## config.mk

```make
export PLATFORM = ihp-sg13g2
export DESIGN_NAME = i2s_codec_tx_flat
export DESIGN_NICKNAME = d
export VERILOG_FILES = /design/src/rtl/i2s_codec_tx_if.sv /design/src/rtl/i2s_codec_tx.sv /design/src/flat_wrapper.sv
export SDC_FILE = /design/constraint.sdc
export NUM_CORES = 1
export LEC_CHECK = 0
export BUFFER_PORTS_ARGS = -buffer_cell sg13g2_buf_2
export CAP_MARGIN = 40
export CORE_MARGIN = 24
export CORE_UTILIZATION = 58
export DETAILED_ROUTE_END_ITERATION = 12
export GPL_ROUTABILITY_DRIVEN = 0
export PLACE_DENSITY_LB_ADDON = 0.08
export SETUP_SLACK_MARGIN = 0.2
export SYNTH_ARGS = -nofsm -noshare
export SYNTH_HDL_FRONTEND = slang
export SYNTH_SLANG_ARGS = --single-unit
export TNS_END_PERCENT = 10
```

## constraint.sdc

```tcl
create_clock -name clk -period 1.6 [get_ports clk]
set_input_delay 0.32 -clock clk [delete_from_list [all_inputs] [get_ports clk]]
set_output_delay 0.32 -clock clk [all_outputs]
set_load 0.02 [all_outputs]
```

## src/rtl/i2s_codec_tx_if.sv

```systemverilog
// Stereo sample stream into the I2S transmitter: one left/right pair per valid/ready transfer.
interface i2s_codec_tx_if #(
    parameter int unsigned DATA_W = 16
);
    logic [DATA_W-1:0] lft_in;
    logic [DATA_W-1:0] rht_in;
    logic              in_vld;
    logic              in_rdy;

    modport master (output lft_in, output rht_in, output in_vld, input in_rdy);
    modport slave  (input lft_in, input rht_in, input in_vld, output in_rdy);
endinterface

```

## src/rtl/i2s_codec_tx.sv

```systemverilog
// CS4272 transmit link: derives MCLK/SCLK/LRCLK from clk and serializes one stereo pair per frame in I2S format.
// Build option UNDERRUN_MUTE_EN: underrun frames send silence instead of repeating the previous pair.
module i2s_codec_tx #(
    parameter int unsigned DATA_W    = 16,
    parameter int unsigned SCLK_DIV  = 16,
    parameter int unsigned BIT_SLOTS = 32
) (
    input  logic          clk,
    input  logic          rst,
    input  logic          en,
    input  logic          clr_undr,
    i2s_codec_tx_if.slave in_if,
    output logic          MCLK,
    output logic          SCLK,
    output logic          LRCLK,
    output logic          SDin,
    output logic          frm_strt,
    output logic          underrun
);
    localparam int unsigned CNT_W  = $clog2(2 * BIT_SLOTS * SCLK_DIV);
    localparam int unsigned SCLK_B = $clog2(SCLK_DIV) - 1;
    localparam int unsigned SLOT_W = $clog2(BIT_SLOTS);
    localparam int unsigned PAD_W  = BIT_SLOTS - 1 - DATA_W;
    localparam logic [CNT_W-1:0] CNT_MAX = '1;

    localparam logic [0:0] IDLE = 1'b0;
    localparam logic [0:0] RUN  = 1'b1;

    logic [0:0]          state;
    logic [0:0]          state_nxt;
    logic [CNT_W-1:0]    cnt;
    logic [CNT_W-1:0]    cnt_nxt;
    logic                load_c;
    logic                run_c;
    logic                accept_c;
    logic [SLOT_W-1:0]   slot_c;
    logic [DATA_W-1:0]   word_c;
    logic [BIT_SLOTS-1:0] slots_c;
    logic                sd_c;

    logic [DATA_W-1:0]   hold_lft;
    logic [DATA_W-1:0]   hold_rht;
    logic                hold_empty;
    logic [DATA_W-1:0]   frm_lft;
    logic [DATA_W-1:0]   frm_rht;

    // State and frame counter
    always_ff @(posedge clk) begin
        if (rst) begin
            state <= IDLE;
            cnt   <= '0;
        end else begin
            state <= state_nxt;
            cnt   <= cnt_nxt;
        end
    end

    // Leaving RUN is only allowed at the last count of a frame, so a frame is never cut short by en
    always_comb begin
        state_nxt = state;
        cnt_nxt   = cnt;
        load_c    = 1'b0;
        case (state)
            IDLE: begin
                if (en) begin
                    state_nxt = RUN;
                    cnt_nxt   = '0;
                    load_c    = 1'b1;
                end
            end
            RUN: begin
                cnt_nxt = cnt + CNT_W'(1);
                if (cnt == CNT_MAX) begin
                    if (en) begin
                        load_c = 1'b1;
                    end else begin
                        state_nxt = IDLE;
                    end
                end
            end
            default: state_nxt = IDLE;
        endcase
    end

    // Serial bit for the upcoming count: slot 0 is the I2S delay bit, then MSB..LSB, then zero padding
    always_comb begin
        run_c   = (state_nxt == RUN);
        slot_c  = cnt_nxt[SCLK_B+1 +: SLOT_W];
        word_c  = cnt_nxt[CNT_W-1] ? frm_rht : frm_lft;
        slots_c = BIT_SLOTS'({1'b0, word_c}) << PAD_W;
        sd_c    = run_c & slots_c[~slot_c];
    end

    // Pin drivers track the next count so they line up with cnt; all held low in IDLE
    always_ff @(posedge clk) begin
        if (rst) begin
            MCLK     <= 1'b0;
            SCLK     <= 1'b0;
            LRCLK    <= 1'b0;
            SDin     <= 1'b0;
            frm_strt <= 1'b0;
        end else begin
            MCLK     <= run_c & cnt_nxt[1];
            SCLK     <= run_c & cnt_nxt[SCLK_B];
            LRCLK    <= run_c & cnt_nxt[CNT_W-1];
            SDin     <= sd_c;
            frm_strt <= load_c;
        end
    end

    assign accept_c     = in_if.in_vld & hold_empty;
    assign in_if.in_rdy = hold_empty;

    // Holding register feeds the frame register only at frame load; a pair accepted on a load cycle waits a frame
    always_ff @(posedge clk) begin
        if (rst) begin
            hold_lft   <= '0;
            hold_rht   <= '0;
            hold_empty <= 1'b1;
            frm_lft    <= '0;
            frm_rht    <= '0;
            underrun   <= 1'b0;
        end else begin
            if (accept_c) begin
                hold_lft <= in_if.lft_in;
                hold_rht <= in_if.rht_in;
            end

            if (accept_c) begin
                hold_empty <= 1'b0;
            end else if (load_c) begin
                hold_empty <= 1'b1;
            end

            if (load_c && !hold_empty) begin
                frm_lft <= hold_lft;
                frm_rht <= hold_rht;
            end
`ifdef UNDERRUN_MUTE_EN
            else if (load_c) begin
                frm_lft <= '0;
                frm_rht <= '0;
            end
`endif

            if (load_c && hold_empty) begin
                underrun <= 1'b1;
            end else if (clr_undr) begin
                underrun <= 1'b0;
            end
        end
    end
endmodule

```

## src/flat_wrapper.sv

```systemverilog
// flat-port wrapper written by rule: the top's interface ports become plain ports
module i2s_codec_tx_flat 
#(
    parameter int unsigned DATA_W    = 16,
    parameter int unsigned SCLK_DIV  = 16,
    parameter int unsigned BIT_SLOTS = 32
)
  (clk, rst, en, clr_undr, MCLK, SCLK, LRCLK, SDin, frm_strt, underrun, in_if_lft_in, in_if_rht_in, in_if_in_vld, in_if_in_rdy);
  i2s_codec_tx_if #(.DATA_W(DATA_W)) in_if_i ();
  input  logic clk;
  input  logic rst;
  input  logic en;
  input  logic clr_undr;
  output logic MCLK;
  output logic SCLK;
  output logic LRCLK;
  output logic SDin;
  output logic frm_strt;
  output logic underrun;
  input wire logic [$bits(in_if_i.lft_in)-1:0] in_if_lft_in;
  input wire logic [$bits(in_if_i.rht_in)-1:0] in_if_rht_in;
  input wire logic [$bits(in_if_i.in_vld)-1:0] in_if_in_vld;
  output wire logic [$bits(in_if_i.in_rdy)-1:0] in_if_in_rdy;
  assign in_if_i.lft_in = in_if_lft_in;
  assign in_if_i.rht_in = in_if_rht_in;
  assign in_if_i.in_vld = in_if_in_vld;
  assign in_if_in_rdy = in_if_i.in_rdy;
  i2s_codec_tx #(.DATA_W(DATA_W), .SCLK_DIV(SCLK_DIV), .BIT_SLOTS(BIT_SLOTS)) u_core (.clk(clk), .rst(rst), .en(en), .clr_undr(clr_undr), .in_if(in_if_i), .MCLK(MCLK), .SCLK(SCLK), .LRCLK(LRCLK), .SDin(SDin), .frm_strt(frm_strt), .underrun(underrun));
endmodule
```

After elaboration in Yosys (flattened, before gate mapping)
Cells that the tools add are included.
Storage, ports and cells
  register bits after elaboration: 82
  input port bits: 37
  output and inout bits: 7
  word-level logic and storage cells: 44
Operators by class
  add/sub/neg operators: 1
  order comparisons: 1
  equal/unequal tests: 2
  mux-type cells: 14
  bitwise logic cells: 7
  reductions and logical operators: 5
Operator list (count)
  $pmux 10 s2: 1
  $mux 16: 1
  $add 10x1->10 const B: 1
  $eq 10x10->1 const B: 1
  $mux 10: 1
  $mux 1: 8
  $lt 5x6->1 const B: 1
  $and 1x1->1: 5
  $bmux 1 s5: 1
  $not 5->5: 1
  $pmux 1 s2: 2
  $reduce_bool 2->1: 2
  $logic_and 1x1->1: 2
  $ne 2x2->1 const B: 1
  $logic_not 1->1: 1
  $not 1->1: 1

Longest topological paths before layout
Gate-level depths: netlist of run 1.
  depth in word-level cells: 6
  gate-level depth with buffers: 11
  mapped depth without buffers: 8

Least setup slack after synthesis of run 1
OpenSTA, ideal clock, no wires.
  path type: register to register
  start point: reg u_core.cnt[0]
  end point: reg u_core.SDin
  library setup time: 0.116 ns
  data arrival time: 1.349 ns
  data required time: 1.484 ns
  path slack: 0.135 ns
  stages on the path, launching flop included: 9
  path buffers: 1
  period minus slack after synthesis: 1.465 ns
  cell sequence: dfrbpq_1 nand3_1 nor4_2 mux2_2 buf_8 mux2_1 nand4_1 a221oi_1 or2_1
On the way
  cells in the longest elaborated chain, start to end: 6
  elaborated cells on any way between the ends: 10
  classes of those cells: add/sub: 1; eq/ne: 1; mux: 6; bitwise: 2
Ends and longest elaborated chain
  start: declaration: line i2s_codec_tx.sv:31  | logic [CNT_W-1:0] cnt;
  start signal: assignment: line i2s_codec_tx.sv:54  | cnt <= cnt_nxt;
  $add 10x1->10: line i2s_codec_tx.sv:72  | cnt_nxt = cnt + CNT_W'(1);
  $pmux 10 s2: line i2s_codec_tx.sv:63  | case (state)
  $mux 16 / $not 5->5 (equally long branches): line i2s_codec_tx.sv:89, i2s_codec_tx.sv:91
  $bmux 1 s5: line i2s_codec_tx.sv:91  | sd_c = run_c & slots_c[~slot_c];
  $mux 1 (implied by the code): line i2s_codec_tx.sv:91
  $and 1x1->1 *: line i2s_codec_tx.sv:91
  end signal: assignment: line i2s_codec_tx.sv:100  | SDin <= 1'b0;
  end signal: assignment: line i2s_codec_tx.sv:106  | SDin <= sd_c;
  end: declaration: line i2s_codec_tx.sv:16  | output logic SDin,
Mark *: on every way between the ends. The rest lies on a longest branch, timed or not. The select of a mux whose other input is x is not followed.
A chain may end at the register's enable or synchronous reset.

Worst setup path after layout of run 1
  start point: reg u_core.cnt[3]
  end point: reg u_core.SDin
The elaborated chain is that of the path after synthesis.

==> results.sh, run 1 <==
export IMPL_io_pins=44
export IMPL_dr_total_vias=3619
export IMPL_dp_cells=610
export IMPL_layout_cells_non_filler=661
export IMPL_grt_util_all_layers_pct=7.61
export IMPL_post_route_min_period_ns=1.58
export IMPL_final_seq_area_mm2=0.00403
export IMPL_crit_chain="buf_1 > and2_1 > a221oi_1 > nor2_2 > buf_2 > nand3b_1 > nand4_1 > nand3_1 > a221oi_1 > or2_1"
export IMPL_powerDensity_mw_per_mm2=466
export IMPL_fanout_violations=1
export IMPL_yosysUniqueCellTypes=31
export IMPL_synth_comb_area_leader="simple AND/OR/NAND/NOR gates"
export IMPL_synth_xor_area_share_pct=0.792
export IMPL_synthCells=457
export IMPL_die_w_um=160
export IMPL_clk_latency_ns=0.34
export IMPL_arrival_ns=1.80
export IMPL_hold_end="u_core.hold_rht[11]"
export IMPL_worstPathRequired_ns=1.82
export IMPL_numCtsBuffers=17
export IMPL_postLayoutSetupSlackWorst_ns=0.0238
export IMPL_ctsHoldBuffers=0
export IMPL_muxShareOfSynthArea_pct=2.80
export IMPL_grt_overflow_total=0
export IMPL_cp_slowest_cell="a221oi_1"
export IMPL_critPathMaxFanout=5
export IMPL_synth_warnings=1
export IMPL_fmax_ghz=0.634
export IMPL_synth_area_mm2=0.00733
export IMPL_setup_viol=0
export IMPL_synthSimpleGateAreaFrac_pct=23.8
export IMPL_nets=686
export IMPL_die_height_um=160
export IMPL_holdPathStages=3
export IMPL_slowest_delay_ns=0.26
export IMPL_synth_area_leader_cell="dfrbpq_1"
export IMPL_start_util_pct=59.6
export IMPL_leakagePower_nw=228
export IMPL_ys_seq_elements=82
export IMPL_hold_viol=0
export IMPL_status="complete, but fails checks"
export IMPL_h_tree_depth=4
export IMPL_synth_top_area_share_pct=54.8
export IMPL_rows=29
export IMPL_first_pass_iters=4
export IMPL_cts_tree="built"
export IMPL_layout_drive_gt1_share_pct=22.5
export IMPL_wire_per_inst_um=21.7
export IMPL_synthTopCellsByCount="146 x nand2_1, 82 x dfrbpq_1, 75 x a21oi_1"
export IMPL_reg2reg_slack_ns=0.02
export IMPL_power_total_mw=4.46
export IMPL_tightest_slew_ns=0.294
export IMPL_areaGrowthSynthToFinish_pct=30.6
export IMPL_n_antenna_cell=0
export IMPL_nWellTaps=0
export IMPL_max_cap_viol_count=0
export IMPL_dp_hpwl_um=10800
export IMPL_avgViaCountPerCell=5.48
export IMPL_finalMaxSlewViolations=0
export IMPL_ir_worst_vdd_v=0.00969
export IMPL_maxSlewHeadroom_pct=88.3
export IMPL_core_mm2=0.0123
export IMPL_clkSinkCount=82
export IMPL_synthTopCellsByArea="dfrbpq_1 55%, nand2_1 14%, a21oi_1 9.3%"
export IMPL_num_fill_cells=531
export IMPL_rr_worst_depth=10
export IMPL_grt_max_degree=17
export IMPL_worstReg2RegEnd="u_core.SDin"
export IMPL_yosys_most_used_dff="dfrbpq_1"
export IMPL_cpMostUsedCell="a221oi_1"
export IMPL_drc=0
export IMPL_path_clk_slew_ns=0.04
export IMPL_ys_seq_area_share_pct=54.8
export IMPL_pre_cts_ws_ns=0.0210
export IMPL_drtIter0Drc=192
export IMPL_failed_checks="fanout limit"
export IMPL_cp_end_kind="register"
export IMPL_multi_input_area_mm2=0.00321
export IMPL_clockBufferDepth=2
export IMPL_fin_worst_skew_ns=0.00357
export IMPL_syn_area_per_cell_um2=16.0
export IMPL_port_buffers=43
export IMPL_ant_nets=0
export IMPL_fp_dieArea_mm2=0.0257
export IMPL_grt_pass1_wl_um=22600
export IMPL_grt_pass1_vias=3635
export IMPL_min_path_type="input port to register"
export IMPL_yosysMostFrequentCell="nand2_1"
export IMPL_root_buffer="buf_4"
export IMPL_finalCritPeriodShare_pct=98.5
export IMPL_crit_type="register to register"
export IMPL_rr_startpoint="u_core.cnt[3]"
export IMPL_routed_wl_um=14400
export IMPL_synth_compound_area_share_pct=13.2
export IMPL_startpoint_type="register"
export IMPL_antenna_found_initial=0
export IMPL_rsz0062_at_grt="true"
export IMPL_worstHoldStart="in_if_rht_in[11]"
## kinds of logic after synthesis
kind of cell / count (synthesis)
DFF: 82
and+or+nand+nor: 217
xor gates and xnor gates: 4
muxes: 10
AOI/OAI and AO/OA: 101
buffers and inverters: 42
other: 1
## worst max path at each step
stage | startpoint | end | slack (ns) | cells after the start
after floorplan | u_core.cnt[4] | u_core.SDin | 0.16 | 9
after global placement | u_core.cnt[3] | u_core.SDin | 0.06 | 10
after detailed placement | u_core.cnt[7] | u_core.SDin | 0.02 | 9
after CTS | u_core.cnt[1] | u_core.SDin | 0.10 | 8
after global routing | u_core.cnt[3] | u_core.SDin | -0.09 | 10
final | u_core.cnt[3] | u_core.SDin | 0.02 | 10
## cells in the final DEF (no fill, tap or decap), drive strengths merged
cell / instances
tiehi: 82
o21ai: 13
nand3b: 3
nand2: 147
and3: 3
mux2: 9
nor4: 7
nand3: 7
nor2b: 5
a21oi: 75
nor2: 21
mux4: 1
dfrbpq: 82
xnor2: 4
nor3: 5
a21o: 3
a221oi: 7
nand4: 5
and2: 4
nand2b: 5
a22oi: 3
and4: 1
inv: 28
buf: 137
or2: 4
## flip-flops by register name, indices dropped and copies added, names as in the netlist
name	flops
u_core.cnt	10
u_core.state	1
u_core.SDin	1
u_core.hold_rht	16
u_core.frm_rht	16
u_core.SCLK	1
u_core.hold_lft	16
u_core.MCLK	1
u_core.frm_lft	16
u_core.frm_strt	1
u_core.LRCLK	1
u_core.underrun	1
u_core.in_if.in_rdy	1
## report_power, final
part           switching, mW  internal (mW)  total, mW
clock network          0.552          0.780       1.33
registers             0.0281           2.85       2.88
logic                  0.148          0.102      0.251
total                  0.728           3.73       4.46
## cell type report
cell class              count  share of cell area, %
clock buffers              17                   4.09
clock inverters            14                  0.796
inverters                  14                  0.834
multi-input cells         332                   33.5
flip-flops and latches     82                   42.0
tie cells                  82                   6.21
repair buffers            120                   12.5
## metal layers
metal	global-route usage, %	share of wire, %	routed length [um]	up-vias
Metal1	-	-	-	1915
Metal2	20.3	55	7920	1577
Metal3	11.0	40	5680	125
Metal4	0.226	5.2	745	2
Metal5	0	0.084	12	-
## critical path: cells and delay by family (launching register included)
kind | cells | cell delay (ns)
flip-flops | 1 | 0.18
buffers and inverters | 2 | 0.21
AO/OA/AOI/OAI | 2 | 0.41
AND/OR/NAND/NOR | 6 | 0.66
## metrics by stage
stage               util, %  TNS, ns  area [um2]  hold slack (ns)
floorplan                 -        0        7920            0.273
global placement       69.1        0        8510            0.281
detailed placement     69.2        0        8520            0.286
CTS                    74.4        0        9160            0.135
global route           77.8  -0.0905        9580            0.117
finish                 77.8        0        9580            0.149
## timing repair
action | in CTS | in global routing
resized for setup | 11 | 73
setup endpoints to repair | 34 | 36
pin swaps | 10 | 23
setup buffers | 16 | 4
Power figures use the tool's default switching activity.
==> inputs of run 2 (changes only) <==
--- a/config.mk
+++ b/config.mk
@@ -8,11 +8,12 @@
 export BUFFER_PORTS_ARGS = -buffer_cell sg13g2_buf_2
 export CAP_MARGIN = 40
 export CORE_MARGIN = 24
-export CORE_UTILIZATION = 58
+export CORE_UTILIZATION = 46
 export DETAILED_ROUTE_END_ITERATION = 12
 export GPL_ROUTABILITY_DRIVEN = 0
 export PLACE_DENSITY_LB_ADDON = 0.08
 export SETUP_SLACK_MARGIN = 0.2
+export SLEW_MARGIN = 20
 export SYNTH_ARGS = -nofsm -noshare
 export SYNTH_HDL_FRONTEND = slang
 export SYNTH_SLANG_ARGS = --single-unit
==> results.sh, run 2 (synthesis gave the netlist of run 1 again) <==
export IMPL_die_height_um=174
export IMPL_reg2reg_slack_ns=0.05
export IMPL_layout_drive_gt1_share_pct=25.9
export IMPL_leakagePower_nw=400
export IMPL_numCtsBuffers=17
export IMPL_dr_wl_metal3_um=5870
export IMPL_fin_worst_skew_ns=0.00255
export IMPL_avgViaCountPerCell=5.44
export IMPL_grt_pass1_vias=3658
export IMPL_num_fill_cells=822
export IMPL_cts_tree="built"
export IMPL_dp_hpwl_um=10900
export IMPL_final_seq_area_mm2=0.00402
export IMPL_crit_type="register to register"
export IMPL_fanout_violations=1
export IMPL_clkSinkCount=82
export IMPL_critPathMaxFanout=6
export IMPL_status="complete, but fails checks"
export IMPL_ant_nets=0
export IMPL_die_w_um=174
export IMPL_worstPathRequired_ns=1.82
export IMPL_startpoint_type="register"
export IMPL_finalMaxSlewViolations=0
export IMPL_layout_common_cells="103 x nand2_1, 82 x tiehi, 79 x dfrbpq_1"
export IMPL_rsz0062_at_grt="true"
export IMPL_n_antenna_cell=0
export IMPL_multi_input_area_mm2=0.00332
export IMPL_maxSlewHeadroom_pct=89.1
export IMPL_wl_metal2_um=7910
export IMPL_drc=0
export IMPL_nWellTaps=0
export IMPL_start_util_pct=48.0
export IMPL_failed_checks="fanout limit"
export IMPL_grt_max_degree=17
export IMPL_final_common_cell="nand2_1"
export IMPL_path_clk_slew_ns=0.04
export IMPL_dr_total_vias=3547
export IMPL_routed_wl_um=14400
export IMPL_h_tree_depth=4
export IMPL_rows=32
export IMPL_wire_per_inst_um=22.2
export IMPL_cp_end_kind="register"
export IMPL_root_buffer="buf_4"
export IMPL_nets=677
export IMPL_fp_dieArea_mm2=0.0304
export IMPL_port_buffers=43
export IMPL_grt_overflow_total=0
export IMPL_fin_tns_setup_ns=0
export IMPL_areaGrowthSynthToFinish_pct=31.0
export IMPL_tightest_slew_ns=0.273
export IMPL_fmax_ghz=0.645
export IMPL_postLayoutSetupSlackWorst_ns=0.0499
export IMPL_antenna_found_initial=0
export IMPL_drtIter0Drc=232
export IMPL_pre_cts_ws_ns=0.0115
export IMPL_hold_viol=0
export IMPL_core_mm2=0.0153
export IMPL_grt_pass1_wl_um=22800
export IMPL_metal4WireLength_um=666
export IMPL_powerDensity_mw_per_mm2=465
export IMPL_ir_worst_vdd_v=0.00962
export IMPL_max_cap_viol_count=0
export IMPL_min_path_type="input port to register"
export IMPL_clk_latency_ns=0.34
export IMPL_post_route_min_period_ns=1.55
export IMPL_first_pass_iters=4
export IMPL_grt_util_all_layers_pct=6.45
export IMPL_setup_viol=0
export IMPL_io_pins=44
export IMPL_clockBufferDepth=2
export IMPL_arrival_ns=1.77
export IMPL_finalCritPeriodShare_pct=96.9
[run 2: timing repair]
item                                    in CTS  in global routing
gates resized for setup                      9                 88
pin swaps                                    8                 35
endpoints found under the setup margin      34                 34
setup buffers                                9                  3
hold endpoints to repair                     0                  0
hold buffers                                 0                  0
[run 2: final timing paths]
check	from	end	cells past startpoint
setup / recovery	u_core.cnt[0]	u_core.SDin	8
hold / removal	in_if_lft_in[0]	u_core.hold_lft[0]	3
setup reg to reg	u_core.cnt[0]	u_core.SDin	8
hold reg to reg	u_core.frm_lft[3]	u_core.frm_lft[3]	2
[run 2: metrics by stage]
| step | area (um2) | cells | hold slack (ns) | power, mW | utilization, % |
|---|---|---|---|---|---|
| 3_3_place_gp | 8560 | 609 | 0.285 | 3.11 | 56.0 |
| 4_1_cts | 9130 | 649 | 0.139 | 4.47 | 59.8 |
| 3_5_place_dp | 8560 | 609 | 0.283 | 3.12 | 56.0 |
| 5_1_grt | 9610 | 652 | 0.122 | 4.63 | 62.9 |
| 6_report | 9610 | 652 | 0.151 | 4.47 | 62.9 |
| 2_1_floorplan | 7920 | 538 | 0.273 | 3.02 | - |
[run 2: area by class of cell]
| class | count | share of cell area [%] |
|---|---|---|
| multi-input combinational | 332 | 34.6 |
| inverter | 14 | 0.793 |
| clock inverter | 14 | 0.793 |
| clock buffer | 17 | 4.08 |
| sequential | 82 | 41.9 |
| timing repair buffer | 111 | 11.7 |
| tie | 82 | 6.19 |
[run 2: worst max-delay path, stage by stage, from the launching register on]
cell      delay [ns]
dfrbpq_2        0.20
nand3_1         0.13
nor4_2          0.20
mux2_2          0.26
buf_1           0.11
mux2_1          0.13
a221oi_1        0.15
a221oi_1        0.13
or2_1           0.13
[run 2: per-layer routing]
metal   up-vias  global-route usage (%)
Metal1     1903                       -
Metal2     1537                    16.6
Metal3      105                    9.88
Metal4        2                  0.0727
Metal5        -                       0
[run 2: report_power, final]
part | internal, mW | switching [mW] | total (mW)
combinational | 0.101 | 0.150 | 0.251
clock | 0.780 | 0.562 | 1.34
sequential | 2.85 | 0.0263 | 2.87
total | 3.73 | 0.739 | 4.47
==> inputs of run 3 (changes only) <==
==> constraint.sdc (replaced) <==
create_clock -name clk -period 1.6 [get_ports clk]
set_input_delay 0.08 -clock clk [delete_from_list [all_inputs] [get_ports clk]]
set_output_delay 0.08 -clock clk [all_outputs]
set_load 0.02 [all_outputs]
==> results.sh, run 3 (synthesis gave the netlist of run 1 again) <==
export IMPL_status="complete, but fails checks"
export IMPL_failed_checks="fanout limit"
export IMPL_fin_area_mm2=0.00980
export IMPL_arrival_ns=1.79
export IMPL_dr_total_vias=3718
export IMPL_ir_worst_vdd_v=0.0112
export IMPL_fp_dieArea_mm2=0.0304
export IMPL_ant_nets=0
export IMPL_worstHoldStart="in_if_in_vld"
export IMPL_wire_per_inst_um=21.2
export IMPL_numCtsBuffers=17
export IMPL_rsz0062_at_grt="true"
export IMPL_dp_hpwl_um=11100
export IMPL_dr_wl_metal3_um=6040
export IMPL_setup_viol=0
export IMPL_leakagePower_nw=396
export IMPL_worstPathRequired_ns=1.82
export IMPL_drc=0
export IMPL_min_path_type="input port to register"
export IMPL_finalCritPeriodShare_pct=98.0
export IMPL_maxSlewHeadroom_pct=89.6
export IMPL_fmax_ghz=0.638
export IMPL_final_common_cell="nand2_1"
export IMPL_power_total_mw=4.48
export IMPL_dpl_cell_area_mm2=0.00856
export IMPL_wl_metal2_um=8130
export IMPL_drtIter0Drc=195
export IMPL_startpoint_type="register"
export IMPL_powerDensity_mw_per_mm2=457
export IMPL_finalMaxSlewViolations=0
export IMPL_fin_tns_setup_ns=0
export IMPL_io_pins=44
export IMPL_die_height_um=174
export IMPL_grt_util_all_layers_pct=6.62
export IMPL_first_pass_iters=4
export IMPL_antenna_found_initial=0
export IMPL_rr_startpoint="u_core.cnt[3]"
export IMPL_clockBufferDepth=2
export IMPL_hold_end="u_core.in_if.in_rdy"
export IMPL_layout_common_cells="145 x nand2_1, 82 x tiehi, 78 x dfrbpq_1"
export IMPL_port_buffers=43
export IMPL_rows=32
export IMPL_critPathMaxFanout=4
export IMPL_multi_input_area_mm2=0.00300
export IMPL_root_buffer="buf_4"
export IMPL_grt_pass1_vias=3870
export IMPL_areaGrowthSynthToFinish_pct=33.7
export IMPL_rr_worst_depth=9
export IMPL_core_mm2=0.0153
export IMPL_layout_cells_non_filler=694
export IMPL_routed_wl_um=14700
export IMPL_grt_pass1_wl_um=23600
export IMPL_num_fill_cells=784
export IMPL_tightest_slew_ns=0.261
export IMPL_dp_cells=609
export IMPL_layout_drive_gt1_share_pct=13.7
export IMPL_start_util_pct=48.0
export IMPL_cts_tree="built"
export IMPL_grt_overflow_total=0
export IMPL_h_tree_depth=4
export IMPL_metal4WireLength_um=557
export IMPL_final_seq_area_mm2=0.00402
export IMPL_whs_ns=0.0335
export IMPL_nets=719
export IMPL_post_route_min_period_ns=1.57
export IMPL_path_clk_slew_ns=0.03
export IMPL_n_antenna_cell=0
export IMPL_cp_end_kind="register"
export IMPL_worstReg2RegEnd="u_core.SDin"
export IMPL_reg2reg_slack_ns=0.03
export IMPL_nWellTaps=0
export IMPL_clkSinkCount=82
export IMPL_die_w_um=174
export IMPL_holdPathStages=4
export IMPL_grt_max_degree=17
export IMPL_fin_worst_skew_ns=0.00870
export IMPL_clk_latency_ns=0.34
export IMPL_max_cap_viol_count=0
export IMPL_crit_type="register to register"
export IMPL_fanout_violations=1
export IMPL_hold_viol=0
export IMPL_avgViaCountPerCell=5.36
[run 3: worst max-delay path by stage]
stage / start / end / slack (ns) / cells after the start
6_report: u_core.cnt[3] / u_core.SDin / 0.03 / 9
5_1_grt: u_core.cnt[3] / u_core.SDin / -0.06 / 8
4_1_cts: u_core.cnt[4] / u_core.SDin / 0.09 / 8
3_5_place_dp: u_core.cnt[3] / u_core.SDin / 0.02 / 8
3_3_place_gp: u_core.cnt[3] / u_core.SDin / 0.07 / 8
2_1_floorplan: u_core.cnt[4] / u_core.SDin / 0.16 / 9
[run 3: worst max-delay path, cell delays in order, from the launching register on]
cell and delay [ns]:
dfrbpq_2 0.19, nand4_1 0.19, nor4_2 0.21, mux2_2 0.26, buf_8 0.10, mux2_1 0.13
nand2b_1 0.05, and4_1 0.09, a221oi_1 0.13, or2_1 0.10
[run 3: cell type report]
cell class	count	area share, %
clock buffers	17	4.00
clock inverters	14	0.777
inverters	14	0.777
multi-input cells	332	30.6
flip-flops and latches	82	41.1
tie cells	82	6.07
repair buffers	153	16.8
[run 3: metal layers]
layer / GRT usage [%] / part of all wire [%]
Metal4: 0.378 / 3.8
Metal5: 0 / 0
Metal3: 10.1 / 41
Metal2: 16.7 / 55
[run 3: metrics by stage]
step           worst slack [ns]  utilization [%]
2_1_floorplan             0.159                -
3_3_place_gp             0.0675             56.0
3_5_place_dp             0.0165             56.0
4_1_cts                  0.0878             64.0
5_1_grt                 -0.0599             64.2
6_report                 0.0318             64.2
[run 3: what timing repair did]
item	4_1_cts	5_1_grt
gates resized for setup	12	3
hold buffers	34	0
pin swaps	10	6
endpoints found under the setup margin	34	35
cloned	0	0
endpoints found under the hold margin	36	0
setup buffers	18	2
[run 3: where the power goes]
group / total (mW) / switching [mW] / internal [mW]
sequential: 2.87 / 0.0243 / 2.85
clock: 1.33 / 0.552 / 0.780
combinational: 0.276 / 0.146 / 0.130
